### config.mk
export PLATFORM = asap7
export DESIGN_NAME = controle_multiciclo_flat
export DESIGN_NICKNAME = d
export VERILOG_FILES = /design/src/rtl/controle_multiciclo_pkg.sv /design/src/rtl/controle_multiciclo_if.sv /design/src/rtl/controle_multiciclo_contador_espera.sv /design/src/rtl/controle_multiciclo.sv /design/src/flat_wrapper.sv
export SDC_FILE = /design/constraint.sdc
export NUM_CORES = 1
export LEC_CHECK = 0
export BUFFER_PORTS_ARGS = -buffer_cell BUFx2_ASAP7_75t_R
export CELL_PAD_IN_SITES_DETAIL_PLACEMENT = 1
export CELL_PAD_IN_SITES_GLOBAL_PLACEMENT = 2
export CORE_MARGIN = 1
export CORE_UTILIZATION = 29
export CORNER = BC
export CTS_BUF_LIST = BUFx4_ASAP7_75t_R BUFx8_ASAP7_75t_R
export DETAILED_ROUTE_END_ITERATION = 6
export MAX_ROUTING_LAYER = M5
export PLACE_DENSITY = 0.85
export SYNTH_ARGS = -nofsm -noshare
export SYNTH_HDL_FRONTEND = slang
export SYNTH_HIERARCHICAL = 1
export SYNTH_MINIMUM_KEEP_SIZE = 0
export SYNTH_SLANG_ARGS = --single-unit
### constraint.sdc
# times in ps, capacitances in fF
create_clock -name clk -period 240 [get_ports clk]
set_input_delay 0 -clock clk [delete_from_list [all_inputs] [get_ports clk]]
set_output_delay 0 -clock clk [all_outputs]
set_load 2 [all_outputs]
### src/rtl/controle_multiciclo_pkg.sv
// Shared types and encodings for the multicycle control unit of the 3-bit-opcode CPU.
package controle_multiciclo_pkg;

  typedef enum logic [3:0] {
    INICIO  = 4'd0,
    BUSCA   = 4'd1,
    DECOD   = 4'd2,
    EXEC_R  = 4'd3,
    EXEC_I  = 4'd4,
    END_MEM = 4'd5,
    LE_MEM  = 4'd6,
    ESC_MEM = 4'd7,
    ESC_REG = 4'd8,
    DESVIO  = 4'd9,
    SALTO   = 4'd10,
    PARADO  = 4'd11,
    ERRO    = 4'd12
  } estado_t;

  localparam logic [2:0] OP_ADD  = 3'b000;
  localparam logic [2:0] OP_LW   = 3'b001;
  localparam logic [2:0] OP_SW   = 3'b010;
  localparam logic [2:0] OP_BEQZ = 3'b011;
  localparam logic [2:0] OP_ADDI = 3'b100;
  localparam logic [2:0] OP_J    = 3'b101;
  localparam logic [2:0] OP_SUB  = 3'b110;
  localparam logic [2:0] OP_HALT = 3'b111;

  localparam logic [1:0] ULAOP_ADD  = 2'b00;
  localparam logic [1:0] ULAOP_SUB  = 2'b01;
  localparam logic [1:0] ULAOP_RADD = 2'b10;
  localparam logic [1:0] ULAOP_ADDI = 2'b11;

  localparam logic [1:0] PCF_ULA   = 2'b00;
  localparam logic [1:0] PCF_SAIDA = 2'b01;
  localparam logic [1:0] PCF_SALTO = 2'b10;

  localparam logic [1:0] ULAB_REG  = 2'b00;
  localparam logic [1:0] ULAB_UM   = 2'b01;
  localparam logic [1:0] ULAB_IMM  = 2'b10;
  localparam logic [1:0] ULAB_ZERO = 2'b11;

  // States that hold a memory request and wait for MemPronta.
  function automatic logic eh_mem(estado_t e);
    return (e == BUSCA) || (e == LE_MEM) || (e == ESC_MEM);
  endfunction

endpackage

### src/rtl/controle_multiciclo_if.sv
// Control/status bundle between the multicycle controller and the datapath.
interface controle_multiciclo_if;
  logic [2:0] Opcode;
  logic       Zero;
  logic       MemPronta;
  logic       EscIR;
  logic       EscPC;
  logic [1:0] PCFonte;
  logic       IouD;
  logic       LerMem;
  logic       EscMem;
  logic [1:0] ULAOp;
  logic       ULAFonteA;
  logic [1:0] ULAFonteB;
  logic       SelDest;
  logic       RegFonte;
  logic       EscReg;
  logic       Parado;
  logic       Erro;
  logic [3:0] Estado;

  modport master (
    input  Opcode, Zero, MemPronta,
    output EscIR, EscPC, PCFonte, IouD, LerMem, EscMem, ULAOp, ULAFonteA, ULAFonteB,
           SelDest, RegFonte, EscReg, Parado, Erro, Estado
  );

  modport slave (
    output Opcode, Zero, MemPronta,
    input  EscIR, EscPC, PCFonte, IouD, LerMem, EscMem, ULAOp, ULAFonteA, ULAFonteB,
           SelDest, RegFonte, EscReg, Parado, Erro, Estado
  );
endinterface

### src/rtl/controle_multiciclo_contador_espera.sv
// Memory wait counter: flags the cycle whose increment would reach TIMEOUT.
module controle_multiciclo_contador_espera #(
  parameter int unsigned CNT_W   = 4,
  parameter int unsigned TIMEOUT = 15
) (
  input  logic clk,
  input  logic rst_n,
  input  logic clr,
  input  logic en,
  output logic expirou
);

  logic [CNT_W-1:0] cnt_q, cnt_d;

  always_comb begin
    cnt_d = cnt_q;
    if (clr) begin
      cnt_d = '0;
    end else if (en) begin
      cnt_d = cnt_q + 1'b1;
    end
  end

  always_ff @(posedge clk or negedge rst_n) begin
    if (!rst_n) begin
      cnt_q <= '0;
    end else begin
      cnt_q <= cnt_d;
    end
  end

  assign expirou = en && !clr && (cnt_q == CNT_W'(TIMEOUT - 1));

endmodule

### src/rtl/controle_multiciclo.sv
// Multicycle control FSM: sequences fetch, decode, execute, memory and writeback steps.
module controle_multiciclo
  import controle_multiciclo_pkg::*;
#(
  parameter int unsigned TIMEOUT = 15,
  parameter int unsigned CNT_W   = 4
) (
  input  logic                   clk,
  input  logic                   rst_n,
  controle_multiciclo_if.master  bus
);

  estado_t    estado_q, estado_d;
  logic       cnt_en, cnt_clr, expirou;
  logic       esc_ir, esc_pc, iou_d, ler_mem, esc_mem, ula_a, sel_dest, reg_fonte, esc_reg;
  logic       parado, erro;
  logic [1:0] pc_fonte, ula_op, ula_b;

  // Counter runs only while a request is outstanding; any other cycle clears it.
  assign cnt_en  = eh_mem(estado_q) && !bus.MemPronta;
  assign cnt_clr = !cnt_en;

  controle_multiciclo_contador_espera #(
    .CNT_W   (CNT_W),
    .TIMEOUT (TIMEOUT)
  ) u_contador (
    .clk     (clk),
    .rst_n   (rst_n),
    .clr     (cnt_clr),
    .en      (cnt_en),
    .expirou (expirou)
  );

  always_ff @(posedge clk or negedge rst_n) begin
    if (!rst_n) begin
      estado_q <= INICIO;
    end else begin
      estado_q <= estado_d;
    end
  end

  always_comb begin
    estado_d  = estado_q;
    esc_ir    = 1'b0;
    esc_pc    = 1'b0;
    pc_fonte  = PCF_ULA;
    iou_d     = 1'b0;
    ler_mem   = 1'b0;
    esc_mem   = 1'b0;
    ula_op    = ULAOP_ADD;
    ula_a     = 1'b0;
    ula_b     = ULAB_REG;
    sel_dest  = 1'b0;
    reg_fonte = 1'b0;
    esc_reg   = 1'b0;
    parado    = 1'b0;
    erro      = 1'b0;
    case (estado_q)
      INICIO: estado_d = BUSCA;
      BUSCA: begin
        ler_mem = 1'b1;
        ula_b   = ULAB_UM;
        if (bus.MemPronta) begin
          esc_ir   = 1'b1;
          esc_pc   = 1'b1;
          estado_d = DECOD;
        end else if (expirou) begin
          estado_d = ERRO;
        end
      end
      DECOD: begin
        ula_b = ULAB_IMM;
        unique case (bus.Opcode)
          OP_ADD, OP_SUB: estado_d = EXEC_R;
          OP_LW, OP_SW:   estado_d = END_MEM;
          OP_BEQZ:        estado_d = DESVIO;
          OP_ADDI:        estado_d = EXEC_I;
          OP_J:           estado_d = SALTO;
          default:        estado_d = PARADO;
        endcase
      end
      EXEC_R: begin
        ula_a    = 1'b1;
        ula_b    = ULAB_REG;
        ula_op   = (bus.Opcode == OP_SUB) ? ULAOP_SUB : ULAOP_RADD;
        estado_d = ESC_REG;
      end
      EXEC_I: begin
        ula_a    = 1'b1;
        ula_b    = ULAB_IMM;
        ula_op   = ULAOP_ADDI;
        estado_d = ESC_REG;
      end
      END_MEM: begin
        ula_a    = 1'b1;
        ula_b    = ULAB_IMM;
        estado_d = (bus.Opcode == OP_LW) ? LE_MEM : ESC_MEM;
      end
      LE_MEM: begin
        iou_d   = 1'b1;
        ler_mem = 1'b1;
        if (bus.MemPronta)  estado_d = ESC_REG;
        else if (expirou)   estado_d = ERRO;
      end
      ESC_MEM: begin
        iou_d   = 1'b1;
        esc_mem = 1'b1;
        if (bus.MemPronta)  estado_d = BUSCA;
        else if (expirou)   estado_d = ERRO;
      end
      ESC_REG: begin
        esc_reg   = 1'b1;
        sel_dest  = (bus.Opcode == OP_LW);
        reg_fonte = (bus.Opcode == OP_LW);
        estado_d  = BUSCA;
      end
      DESVIO: begin
        ula_a    = 1'b1;
        ula_b    = ULAB_ZERO;
        ula_op   = ULAOP_SUB;
        esc_pc   = bus.Zero;
        pc_fonte = PCF_SAIDA;
        estado_d = BUSCA;
      end
      SALTO: begin
        esc_pc   = 1'b1;
        pc_fonte = PCF_SALTO;
        estado_d = BUSCA;
      end
      PARADO:  parado = 1'b1;
      ERRO:    erro   = 1'b1;
      default: estado_d = INICIO;
    endcase
  end

  assign bus.EscIR     = esc_ir;
  assign bus.EscPC     = esc_pc;
  assign bus.PCFonte   = pc_fonte;
  assign bus.IouD      = iou_d;
  assign bus.LerMem    = ler_mem;
  assign bus.EscMem    = esc_mem;
  assign bus.ULAOp     = ula_op;
  assign bus.ULAFonteA = ula_a;
  assign bus.ULAFonteB = ula_b;
  assign bus.SelDest   = sel_dest;
  assign bus.RegFonte  = reg_fonte;
  assign bus.EscReg    = esc_reg;
  assign bus.Parado    = parado;
  assign bus.Erro      = erro;
  assign bus.Estado    = estado_q;

endmodule

### src/flat_wrapper.sv
// flat-port wrapper written by rule: the top's interface ports become plain ports
module controle_multiciclo_flat import controle_multiciclo_pkg::*;
#(
  parameter int unsigned TIMEOUT = 15,
  parameter int unsigned CNT_W   = 4
)
  (clk, rst_n, bus_Opcode, bus_Zero, bus_MemPronta, bus_EscIR, bus_EscPC, bus_PCFonte, bus_IouD, bus_LerMem, bus_EscMem, bus_ULAOp, bus_ULAFonteA, bus_ULAFonteB, bus_SelDest, bus_RegFonte, bus_EscReg, bus_Parado, bus_Erro, bus_Estado);
  controle_multiciclo_if bus_i ();
  input  logic clk;
  input  logic rst_n;
  input wire logic [$bits(bus_i.Opcode)-1:0] bus_Opcode;
  input wire logic [$bits(bus_i.Zero)-1:0] bus_Zero;
  input wire logic [$bits(bus_i.MemPronta)-1:0] bus_MemPronta;
  output wire logic [$bits(bus_i.EscIR)-1:0] bus_EscIR;
  output wire logic [$bits(bus_i.EscPC)-1:0] bus_EscPC;
  output wire logic [$bits(bus_i.PCFonte)-1:0] bus_PCFonte;
  output wire logic [$bits(bus_i.IouD)-1:0] bus_IouD;
  output wire logic [$bits(bus_i.LerMem)-1:0] bus_LerMem;
  output wire logic [$bits(bus_i.EscMem)-1:0] bus_EscMem;
  output wire logic [$bits(bus_i.ULAOp)-1:0] bus_ULAOp;
  output wire logic [$bits(bus_i.ULAFonteA)-1:0] bus_ULAFonteA;
  output wire logic [$bits(bus_i.ULAFonteB)-1:0] bus_ULAFonteB;
  output wire logic [$bits(bus_i.SelDest)-1:0] bus_SelDest;
  output wire logic [$bits(bus_i.RegFonte)-1:0] bus_RegFonte;
  output wire logic [$bits(bus_i.EscReg)-1:0] bus_EscReg;
  output wire logic [$bits(bus_i.Parado)-1:0] bus_Parado;
  output wire logic [$bits(bus_i.Erro)-1:0] bus_Erro;
  output wire logic [$bits(bus_i.Estado)-1:0] bus_Estado;
  assign bus_i.Opcode = bus_Opcode;
  assign bus_i.Zero = bus_Zero;
  assign bus_i.MemPronta = bus_MemPronta;
  assign bus_EscIR = bus_i.EscIR;
  assign bus_EscPC = bus_i.EscPC;
  assign bus_PCFonte = bus_i.PCFonte;
  assign bus_IouD = bus_i.IouD;
  assign bus_LerMem = bus_i.LerMem;
  assign bus_EscMem = bus_i.EscMem;
  assign bus_ULAOp = bus_i.ULAOp;
  assign bus_ULAFonteA = bus_i.ULAFonteA;
  assign bus_ULAFonteB = bus_i.ULAFonteB;
  assign bus_SelDest = bus_i.SelDest;
  assign bus_RegFonte = bus_i.RegFonte;
  assign bus_EscReg = bus_i.EscReg;
  assign bus_Parado = bus_i.Parado;
  assign bus_Erro = bus_i.Erro;
  assign bus_Estado = bus_i.Estado;
  controle_multiciclo #(.TIMEOUT(TIMEOUT), .CNT_W(CNT_W)) u_core (.clk(clk), .rst_n(rst_n), .bus(bus_i));
endmodule
== Word-level counts from Yosys, hierarchy flattened ==
Index checks and enable logic that the tools add are counted.

* Flip-flop bits (word level): 8
* Memories kept: 0
* Logic and storage cells: 61
* Latch bits: 0
* Bits in read-only memories: 0
* RAM bits: 0
* Output and inout bits: 21
* Bits of input ports: 7

* Bitwise gates (word level): 0
* Multiplexer cells: 23
* Shifts and indexed selects: 0
* Equality and inequality tests: 19
* Div/mod/pow operators: 0
* Reductions and logical operators: 16
* $mul: 0
* $add $sub $neg: 1
* Order comparisons: 0

{| class="wikitable"
|+ Operator list
! cell !! number
|-
| $pmux W4 S8 || 1
|-
| $eq A4 B4 Y1 const B || 6
|-
| $mux W4 || 5
|-
| $pmux W4 S5 || 1
|-
| $eq A4 B3 Y1 const B || 4
|-
| $pmux W2 S3 || 2
|-
| $reduce_or A2 Y1 || 6
|-
| $mux W1 || 11
|-
| $eq A3 B3 Y1 const B || 3
|-
| $eq A4 B2 Y1 const B || 2
|-
| $reduce_or A4 Y1 || 2
|-
| $eq A3 B2 Y1 const B || 2
|-
| $add A4 B1 Y4 const B || 1
|-
| $eq A4 B1 Y1 const B || 1
|-
| $logic_not A4 Y1 || 1
|-
| $pmux W2 S2 || 1
|-
| $eq A3 B1 Y1 const B || 1
|-
| $logic_not A3 Y1 || 1
|-
| $pmux W1 S3 || 1
|-
| $reduce_or A3 Y1 || 1
|-
| $logic_and A1 B1 Y1 || 2
|-
| $logic_or A1 B1 Y1 || 2
|-
| $mux W2 || 1
|-
| $logic_not A1 Y1 || 1
|}

== Logic depth before layout (Yosys ltp) ==
Gate-level depths: netlist of the first run.

* Word-level depth: 8
* Mapped depth: 11

== Cells and area by module ==
Netlist of the first run, hierarchy kept.

{| class="wikitable"
|+ By module, submodules not included
! module !! sequential area each (µm²) !! cells each !! area each (µm²) !! instances
|-
| controle_multiciclo || 1.516 || 82 || 9.258 || 1
|-
| controle_multiciclo_contador_espera || 1.516 || 25 || 3.295 || 1
|}

== Worst setup path before layout of the first run ==
No wires, ideal clock.

* Path type: register to register
* Start point: reg u_core.estado_q[0] (netlist: u_core/bus.Estado[0])
* End point: reg u_core.estado_q[0] (netlist: u_core/bus.Estado[0])
* Stages on the path, launching flop included: 12
* Data arrival time: 254.3 ps
* Setup slack: -20.3 ps
* Clock period less this slack: 260.3 ps
* Buffers on the path: 1
* Cell sequence: DFFASRHQNx1 INVx2 AND3x1 BUFx4f OAI21x1 INVx1 AND3x1 AND3x1 OAI21x1 AO21x1 OA211x2 OR4x1

* Word-level cells in the longest chain between the ends: 8
* Elaborated cells on any way between the ends: 25
* Those cells by class: eq/ne: 12; mux: 5; reduce/logical: 8

{| class="wikitable"
|+ RTL lines
! what !! line !! text
|-
| start: declaration || controle_multiciclo.sv:13 || <nowiki>estado_t estado_q, estado_d;</nowiki>
|-
| start signal: assignment || controle_multiciclo.sv:38 || <nowiki>estado_q <= estado_d;</nowiki>
|-
| $eq A4 B1 Y1 / $eq A4 B3 Y1 (equally long branches) || controle_multiciclo_pkg.sv:45 || <nowiki>return (e == BUSCA) || (e == LE_MEM) || (e == ESC_MEM);</nowiki>
|-
| $logic_or A1 B1 Y1 || controle_multiciclo_pkg.sv:45 ||
|-
| $logic_or A1 B1 Y1 (*) || controle_multiciclo_pkg.sv:45 ||
|-
| $logic_and A1 B1 Y1 (*) || controle_multiciclo.sv:20 || <nowiki>assign cnt_en = eh_mem(estado_q) && !bus.MemPronta;</nowiki>
|-
| via u_core.cnt_en || controle_multiciclo.sv:14 || <nowiki>logic cnt_en, cnt_clr, expirou;</nowiki>
|-
| $logic_and A1 B1 Y1 (*) || controle_multiciclo_contador_espera.sv:32 || <nowiki>assign expirou = en && !clr && (cnt_q == CNT_W'(TIMEOUT - 1));</nowiki>
|-
| via u_core.expirou || controle_multiciclo.sv:14 ||
|-
| $mux W4 (*) || -- ||
|-
| $mux W4, on equally long branches || -- ||
|-
| $pmux W4 S8 (*) || controle_multiciclo.sv:58 || <nowiki>case (estado_q)</nowiki>
|}

Mark *: on every way through the listed nets, which the timed path passes. The rest lies on a longest branch.
A chain may end at the register's enable or synchronous reset.

== Worst setup path after layout of the first run ==
* Start point: reg u_core.estado_q[2] (netlist: u_core/bus.Estado[2])
* End point: reg u_core.estado_q[0] (netlist: u_core/bus.Estado[0])

Same word-level chain as after synthesis.

==> results of run 1 <==
## area by class of cell
cell class / count / area, sq um
well taps: 48 / 1.400
tie cells: 8 / 0.3499
flip-flops and latches: 8 / 3.033
repair buffers: 41 / 3.135
multi-input cells: 76 / 7.932
clock buffers: 3 / 0.3062
fillers: 304 / 25.44
inverters: 14 / 0.7436
## sequential cells by signal (all words and copies together) (netlist names)
| register | flops |
|---|---|
| u_core/bus.Estado | 4 |
| u_core/u_contador/cnt_q | 4 |
## cell families (layout without fill, tap and decap cells)
| logic type | count (synthesis) | in the layout | share of synthesized area |
|---|---|---|---|
| and+or+nand+nor | 43 | 43 | 0.3310 |
| AOI/OAI and AO/OA | 28 | 28 | 0.2358 |
| buffers and inverters | 21 | 58 | 0.1208 |
| DFF | 8 | 8 | 0.2416 |
| xor gates and xnor gates | 5 | 5 | 0.06388 |
| other | 2 | 8 | 0.006969 |
## worst max-delay path, cell delays in order (launching register included)
cell and delay [ps]:
DFFASRHQNx1 51, NOR2x1 23, OAI21x1 20, INVx2 14
AND3x1 19, AND3x2 25, OAI21x1 8, AO21x1 15
OA211x2 25, OR4x1 23
## placed cells by master, fill, tap and decap left out, types with 2 or more instances in the layout
cell         instances
BUFx3               10
XOR2x2               3
AND4x1               3
OA21x2               3
AO21x2               2
AO21x1              10
INVx2                6
INVx1                7
BUFx2               31
BUFx4                3
AO32x1               3
AND3x1               9
AND2x2               9
OAI21x1              2
OR4x1                2
TIEHIx1              8
XNOR2x2              2
DFFASRHQNx1          8
OR3x1                4
AND3x2               2
OA211x2              6
NOR2x1               7
AO221x1              2
AND5x1               3
## what timing repair did
action | CTS | global route
resized for setup | 0 | 0
setup buffers | 0 | 2
hold buffers | 4 | 0
setup endpoints to repair | 0 | 1
endpoints found under the hold margin | 8 | 0
## worst paths after layout
check / startpoint / end / slack (ps)
worst max-delay path: u_core/bus.Estado[2]$_DFFE_PN0N_ / u_core/bus.Estado[0]$_DFFE_PN0N_ / 11
worst min-delay path: bus_MemPronta / u_core/bus.Estado[3]$_DFFE_PN0N_ / 7
worst max register to register: u_core/bus.Estado[2]$_DFFE_PN0N_ / u_core/bus.Estado[0]$_DFFE_PN0N_ / 11
worst min register to register: u_core/u_contador/cnt_q[3]$_DFFE_PN0P_ / u_core/u_contador/cnt_q[3]$_DFFE_PN0P_ / 62
max in group asynchronous: rst_n / u_core/u_contador/cnt_q[3]$_DFFE_PN0P_ / 220
min in group asynchronous: rst_n / u_core/bus.Estado[3]$_DFFE_PN0N_ / 9
## metal layers
metal / wire [um] / track usage / share of wire
M5: 11 / 0.01609 / 0.034
M7: 0 / - / 0
M6: 0 / - / 0
M3: 161 / 0.1152 / 0.50
M2: 127 / 0.1283 / 0.40
M4: 19 / 0.004388 / 0.059
## through the flow
stage	total power, mW	hold slack [ps]	instances
3_5_place_dp	0.4368	5.069	189
6_report	0.4896	7.299	198
4_1_cts	0.4839	7.196	196
5_1_grt	0.5099	7.743	198
3_3_place_gp	0.4338	5.173	189
2_1_floorplan	0.3584	-16.90	113
## power groups by stage
stage                     sequential (mW)  combinational (mW)  clock, mW
after global placement             0.0699               0.364          0
after global routing               0.0695               0.393     0.0475
after detailed placement           0.0706               0.366          0
final                              0.0685               0.376     0.0456
after floorplan                    0.0698               0.289          0
after CTS                          0.0699               0.369     0.0454
==> results by stage, run 1 <==
Finish:
- 0 antenna diodes ended up in the layout.
- The utilization of the core after routing is 0.3991.
- Summing all non-filler instances in the final layout gives an area of 16.90 sq um.
- The share of layout cells above drive strength 1 is 0.5467.
- The final net count is 159.
- The synthesis-to-layout area growth is 34.61%.

Worst hold path:
- The worst hold path passes through 3 cells.
- The worst min-delay path class is input pin to flip-flop.

Critical path:
- For the worst setup path, the data required time is 270 ps.
- STA classifies the critical path endpoint as a flip-flop.
- Data arrives at the worst endpoint at 259 ps.
- The worst setup path is launched from a flip-flop.
- In this run the worst path has a maximum fanout of 6.
- The number of cells on the worst reg-to-reg path is 9.
- The path type of the worst setup path is flip-flop to flip-flop.

Placed design:
- The number of I/O port buffers is 27.
- The setup slack after placement is 4.594 ps.
- Once detailed placement completed, the half-perimeter wirelength came to 258.3 um.
- Once placement finished, the instance area stood at 16.13 sq um.
- At the end of routability-driven placement, the weighted congestion stood at 0.5170.

Power:
- The net switching power of the design is 0.2164 mW.
- The largest vdd supply drop is 0.004027 V.
- The switching share of power is 0.4419.
- The static power due to leakage is 10.03 nW.
- The power per cell area is 28,980 mW/mm^2.
- The part of the power in the clock network is 0.093.
- The total internal power is 0.2733 mW.
- Of the total power, registers draw 0.140.
- Of the total power, combinational logic draws 0.767.

Synthesis:
- The synthesized flop and latch total is 8.
- For this run, the leading register cell type out of synthesis is DFFASRHQNx1.
- The fraction of registers with async set or reset after synthesis is 1.000.
- By area the synthesized netlist is led by DFFASRHQNx1 24%, AND3x1 7.0%, AO21x1 7.0%.
- The distinct cell type count of the synthesized netlist is 29.
- In the synthesized netlist, the cells that appear most often are 10 x AND3x1, 10 x AO21x1, 9 x AND2x2, 8 x DFFASRHQNx1, 8 x INVx1.
- A synthesized cell averages 0.1173 sq um.
- The cell area that synthesis handed to floorplanning was 12.55 sq um.
- The count of warnings emitted by yosys is 34.
- The cell type contributing the most total cell area after synthesis is DFFASRHQNx1.
- The share of the synthesized area in the top cell type is 0.2416.
- The sequential area share after synthesis is 0.2416.
- The number of instances in the synthesized netlist is 107.

Outcome:
- The run finished with clean final reports.

Drt:
- The via density per instance is 5.894.
- In this run the remaining antenna-violating nets after routing total 0.
- The wire length reported by the detailed router is 320 um.
- The number of vias after detailed routing is 1,167.
- After detailed routing, the average wire length per cell comes to 1.616 um.
- The first routing iteration left 20 violations.
- After detailed routing, the number of remaining DRC violations is 0.
- The first detailed-routing pass ran for 2 iterations.

CTS:
- The number of clock buffers added by TritonCTS is 3.
- No sink is reached through more buffers than the 2 on the longest clock path.
- For the worst-skew pair, the clock arrives at the later sink with an insertion delay of 34 ps.
- CTS placed an instance of BUFx4 at the clock tree root.
- The clock sink total is 8.
- The clock tree from TritonCTS is built.
- In this run the number of H-tree levels came out at 1.
- After clock tree synthesis, the clock-pin slew on the worst setup and hold paths is 9 ps.

STA:
- The final period utilization is 0.9532.
- The fmax is 4371 MHz.
- The minimum clock period is 228.8 ps.
- For the final database, setup skew stands at 0.9708 ps.
- Setup slack closes at 11.23 ps.
- Setup repair after global routing left no endpoint under its margin.
- The post-route setup TNS is 0 ps.
- The worst pin sits at a relative slew slack of 0.8608.
- The slew at the pin with the worst max-slew slack is 44.53 ps.
- The number of setup violations in the final report is 0.
- The final count of hold timing violations came to 0.
- The count of pins over their slew limit was 0.

Floorplan:
- The starting density of the core is 0.2965.
- In this run the standard cell core region covers 42.34 sq um.
- The floorplan die height is 8.579 um.
- The die covers 73.60 sq um.
- The floorplan has 24 rows.
- 28 I/O pins were placed.
- The die boundary width is 8.579 um.

GRT:
- In the global route stage, overall resource usage came out at 0.07154.
- Entering global routing, the biggest net connects 15 pins.
- The via count of the first global-routing pass is 1,146.
- The first global-routing pass estimated 542 um of wire.
- After global routing the overflow that remains totals 0.

Run:
- The number of maximum-capacitance violations is 0.
No activity file was read; power rests on OpenSTA's default activity.
==> inputs of run 2 (changes only) <==
--- a/config.mk
+++ b/config.mk
@@ -9,12 +9,11 @@
 export CELL_PAD_IN_SITES_DETAIL_PLACEMENT = 1
 export CELL_PAD_IN_SITES_GLOBAL_PLACEMENT = 2
 export CORE_MARGIN = 1
-export CORE_UTILIZATION = 29
+export CORE_UTILIZATION = 28
 export CORNER = BC
-export CTS_BUF_LIST = BUFx4_ASAP7_75t_R BUFx8_ASAP7_75t_R
 export DETAILED_ROUTE_END_ITERATION = 6
 export MAX_ROUTING_LAYER = M5
-export PLACE_DENSITY = 0.85
+export PLACE_DENSITY = 0.82
 export SYNTH_ARGS = -nofsm -noshare
 export SYNTH_HDL_FRONTEND = slang
 export SYNTH_HIERARCHICAL = 1
==> run 2 against run 1 <==
Effect of this change:
- clock skew grew 0.34 ps
- wire length grew 1.6%
- highest routed layer unchanged
- register-to-register slack gained 2 ps
- flip-flop and latch count is the same
==> results by stage, run 2 (synthesis gave the netlist of run 1 again) <==
GRT:
- The first-pass GRT wire length is 526 um (-3.0%).
- The total track usage is 0.06915 (-0.002383).
- The remaining global-route overflow was 0 (unchanged).
- The via count of the first global-routing pass is 1,110 (-3.1%).
- The largest net degree at the start of global routing came to 15 (unchanged).

Critical path:
- The largest fanout of any net on the critical path came to 6 (unchanged).
- The path type of the worst setup path is flip-flop to flip-flop.
- In this run the worst setup path begins at u_core/bus.Estado[1]$_DFFE_PN0N_.
- The data arrival time of the critical path is 252 ps (-7 ps).
- The critical path data required time was 265 ps (-5 ps).
- The category of the worst setup path launch point is a flip-flop.
- The worst register-to-register path begins at u_core/bus.Estado[1]$_DFFE_PN0N_.
- STA classifies the critical path endpoint as a flip-flop.

Finish:
- Compared with the post-synthesis result, the final layout area differs by 31.94%.
- The share of layout cells above drive strength 1 was 0.5374 (-0.009252).
- The utilization of the core after routing is 0.3848 (-0.01428).
- The post-route non-filler standard cell count is 195 (-1.5%).
- The library cell used most frequently in the layout, excluding fill and tap cells, is BUFx2.
- The area of combinational cells with multiple inputs is 7.932 sq um (unchanged).
- The library cells used most frequently in the layout, excluding fill and tap cells, are 33 x BUFx2, 10 x AO21x1, 9 x AND3x1, 9 x AND2x2.
- The number of antenna cells inserted is 0 (unchanged).
- The number of filler cells placed in the layout was 302 (-0.66%).
- The total area of sequential cells was 3.033 sq um (unchanged).
- The final net count is 156 (-1.9%).

STA:
- The maximum clock skew at final layout came to 1.308 ps (+0.3370 ps).
- The final period utilization came to 0.9466 (-0.006664).
- Setup repair after global routing left no endpoint under its margin.
- The final count of hold timing violations was 0 (unchanged).
- The normalized max-slew margin was 0.8612 (about the same).
- The count of pins over their slew limit is 0 (unchanged).
- The fmax was 4402 MHz (+0.70%).
- The slew at the pin with the worst max-slew slack came to 44.42 ps (-0.1085 ps).
- The number of setup violations in the final report is 0 (unchanged).
- The minimum clock period is 227.2 ps (-1.599 ps).

Drt:
- The average wire per cell in the routed design was 1.667 um (+3.1%).
- The wire length reported by the detailed router came to 325 um (+1.6%).
- The M4 wire length is 16 um (-16%).
- The sum of M3 wire segment lengths after detailed routing is 160 um (-0.62%).
- The number of vias after detailed routing is 1,143 (-2.1%).
- The DRC violation total after the first TritonRoute iteration was 30 (+50%).
- The number of nets with antenna violations after detailed routing is 0 (unchanged).
- The detailed-routing iteration count for the pre-antenna-repair pass was 3 (+1).
- The DRC violation count after routing is 0 (unchanged).
- The wire length on M2 came to 135 um (+6.3%).
- The via density per instance was 5.862 (-0.55%).

Outcome:
- The flow ran to the end, and the final reports show no timing, DRC or antenna violations.

CTS:
- The number of hold buffers added after cts is 3 (-1).
- The number of levels in the clock H-tree is 1 (unchanged).
- The number of buffers added by the clock tree synthesis step came to 3 (unchanged).
- The number of resized instances in the post-cts repair step was 0 (unchanged).
- The clock slew at the register clock pins of the worst setup and hold paths is 12 ps (+3 ps).
- The buffer depth of the longest clock path is 2 (unchanged).
- The clock latency on the worst-skew pair is 28 ps (-6 ps).
- The clock sink total came to 8 (unchanged).
- The clock tree from TritonCTS is built.
- The number of buffers inserted by post-CTS setup repair was 0 (unchanged).
- CTS placed an instance of BUFx2 at the clock tree root.

Run:
- The number of maximum-capacitance violations is 0 (unchanged).

Power:
- The static power due to leakage is 9.698 nW (-3.4%).
- The largest vdd supply drop is 0.004055 V (+0.71%).
- The power per cell area is 28,360 mW/mm^2 (-2.1%).

Floorplan:
- The die boundary width is 8.695 um (+1.4%).
- The die footprint was 75.60 sq um (+2.7%).
- The top-level I/O count is 28 (unchanged).
- The floorplan die height was 8.695 um (+1.4%).
- The placeable core region was 43.04 sq um (+1.7%).
- The starting density of the core is 0.2917 (-0.004822).
- The count of standard-cell rows is 24 (unchanged).

Placed design:
- The number of I/O port buffers is 27 (unchanged).
- The placed wire-length estimate is 257.9 um (-0.15%).
- The total instance count after detailed placement is 189 (unchanged).
- The placer congestion estimate was 0.5487 (+6.1%).

Worst hold path:
- The worst hold path belongs to the class input pin to asynchronous set/reset pin.
[run 2: cell count changes in the layout (fill, tap and decap cells not counted)]
cell,before,now
BUFx2,31,33
BUFx3,10,8
BUFx4,3,0
[run 2: through the flow]
stage	hold WS [ps]	setup TNS, ps	setup WS, ps	instance area (sq um)	total power [mW]
finish	3.004	0	12.83	16.56	0.4698
CTS	3.577	0	13.26	16.56	0.4732
global placement	5.148	0	19.09	16.13	0.4334
global route	4.167	0	6.339	16.56	0.4899
floorplan	-16.90	-7.761	-7.761	12.90	0.3584
detailed placement	5.135	0	14.61	16.13	0.4361
[run 2: area by class of cell]
type                       count  area share
clock buffer                   3     0.01320
inverter                      14     0.04489
multi-input combinational     76      0.4789
sequential                     8      0.1831
tap                           48     0.08451
tie                            8     0.02113
timing repair buffer          38      0.1743
[run 2: report_power, final]
group | leakage, nW | total [mW] | internal (mW) | switching (mW)
sequential | 0.839 | 0.0685 | 0.0543 | 0.0142
clock | 0.130 | 0.0350 | 0.0168 | 0.0182
combinational | 8.73 | 0.366 | 0.183 | 0.184
[run 2: routing by layer]
layer  vias to the layer above  part of all wire  global-route usage
M1                         452                 -                   -
M2                         610              0.42              0.1243
M3                          60              0.49              0.1086
M4                          21             0.049            0.003241
M5                           0             0.037             0.01980
M6                           0                 0                   -
M7                           -                 0                   -
[run 2: worst paths after layout]
kind                                                     endpoint  slack, ps  cells after the start
max                              u_core/bus.Estado[0]$_DFFE_PN0N_         13                      9
max in group asynchronous  u_core/u_contador/cnt_q[3]$_DFFE_PN0P_        225                      4
max reg2reg                      u_core/bus.Estado[0]$_DFFE_PN0N_         13                      9
min                        u_core/u_contador/cnt_q[0]$_DFFE_PN0P_          3                      4
min reg2reg                u_core/u_contador/cnt_q[3]$_DFFE_PN0P_         59                      2
min in group clk                 u_core/bus.Estado[3]$_DFFE_PN0N_         12                      3
[run 2: critical path, cell delays in order, from the launching register on]
cell	delay, ps
DFFASRHQNx1	54
NOR2x1	25
OAI21x1	13
INVx2	14
AND3x1	20
AND3x2	25
OAI21x1	8
AO21x1	16
OA211x2	25
OR4x1	23
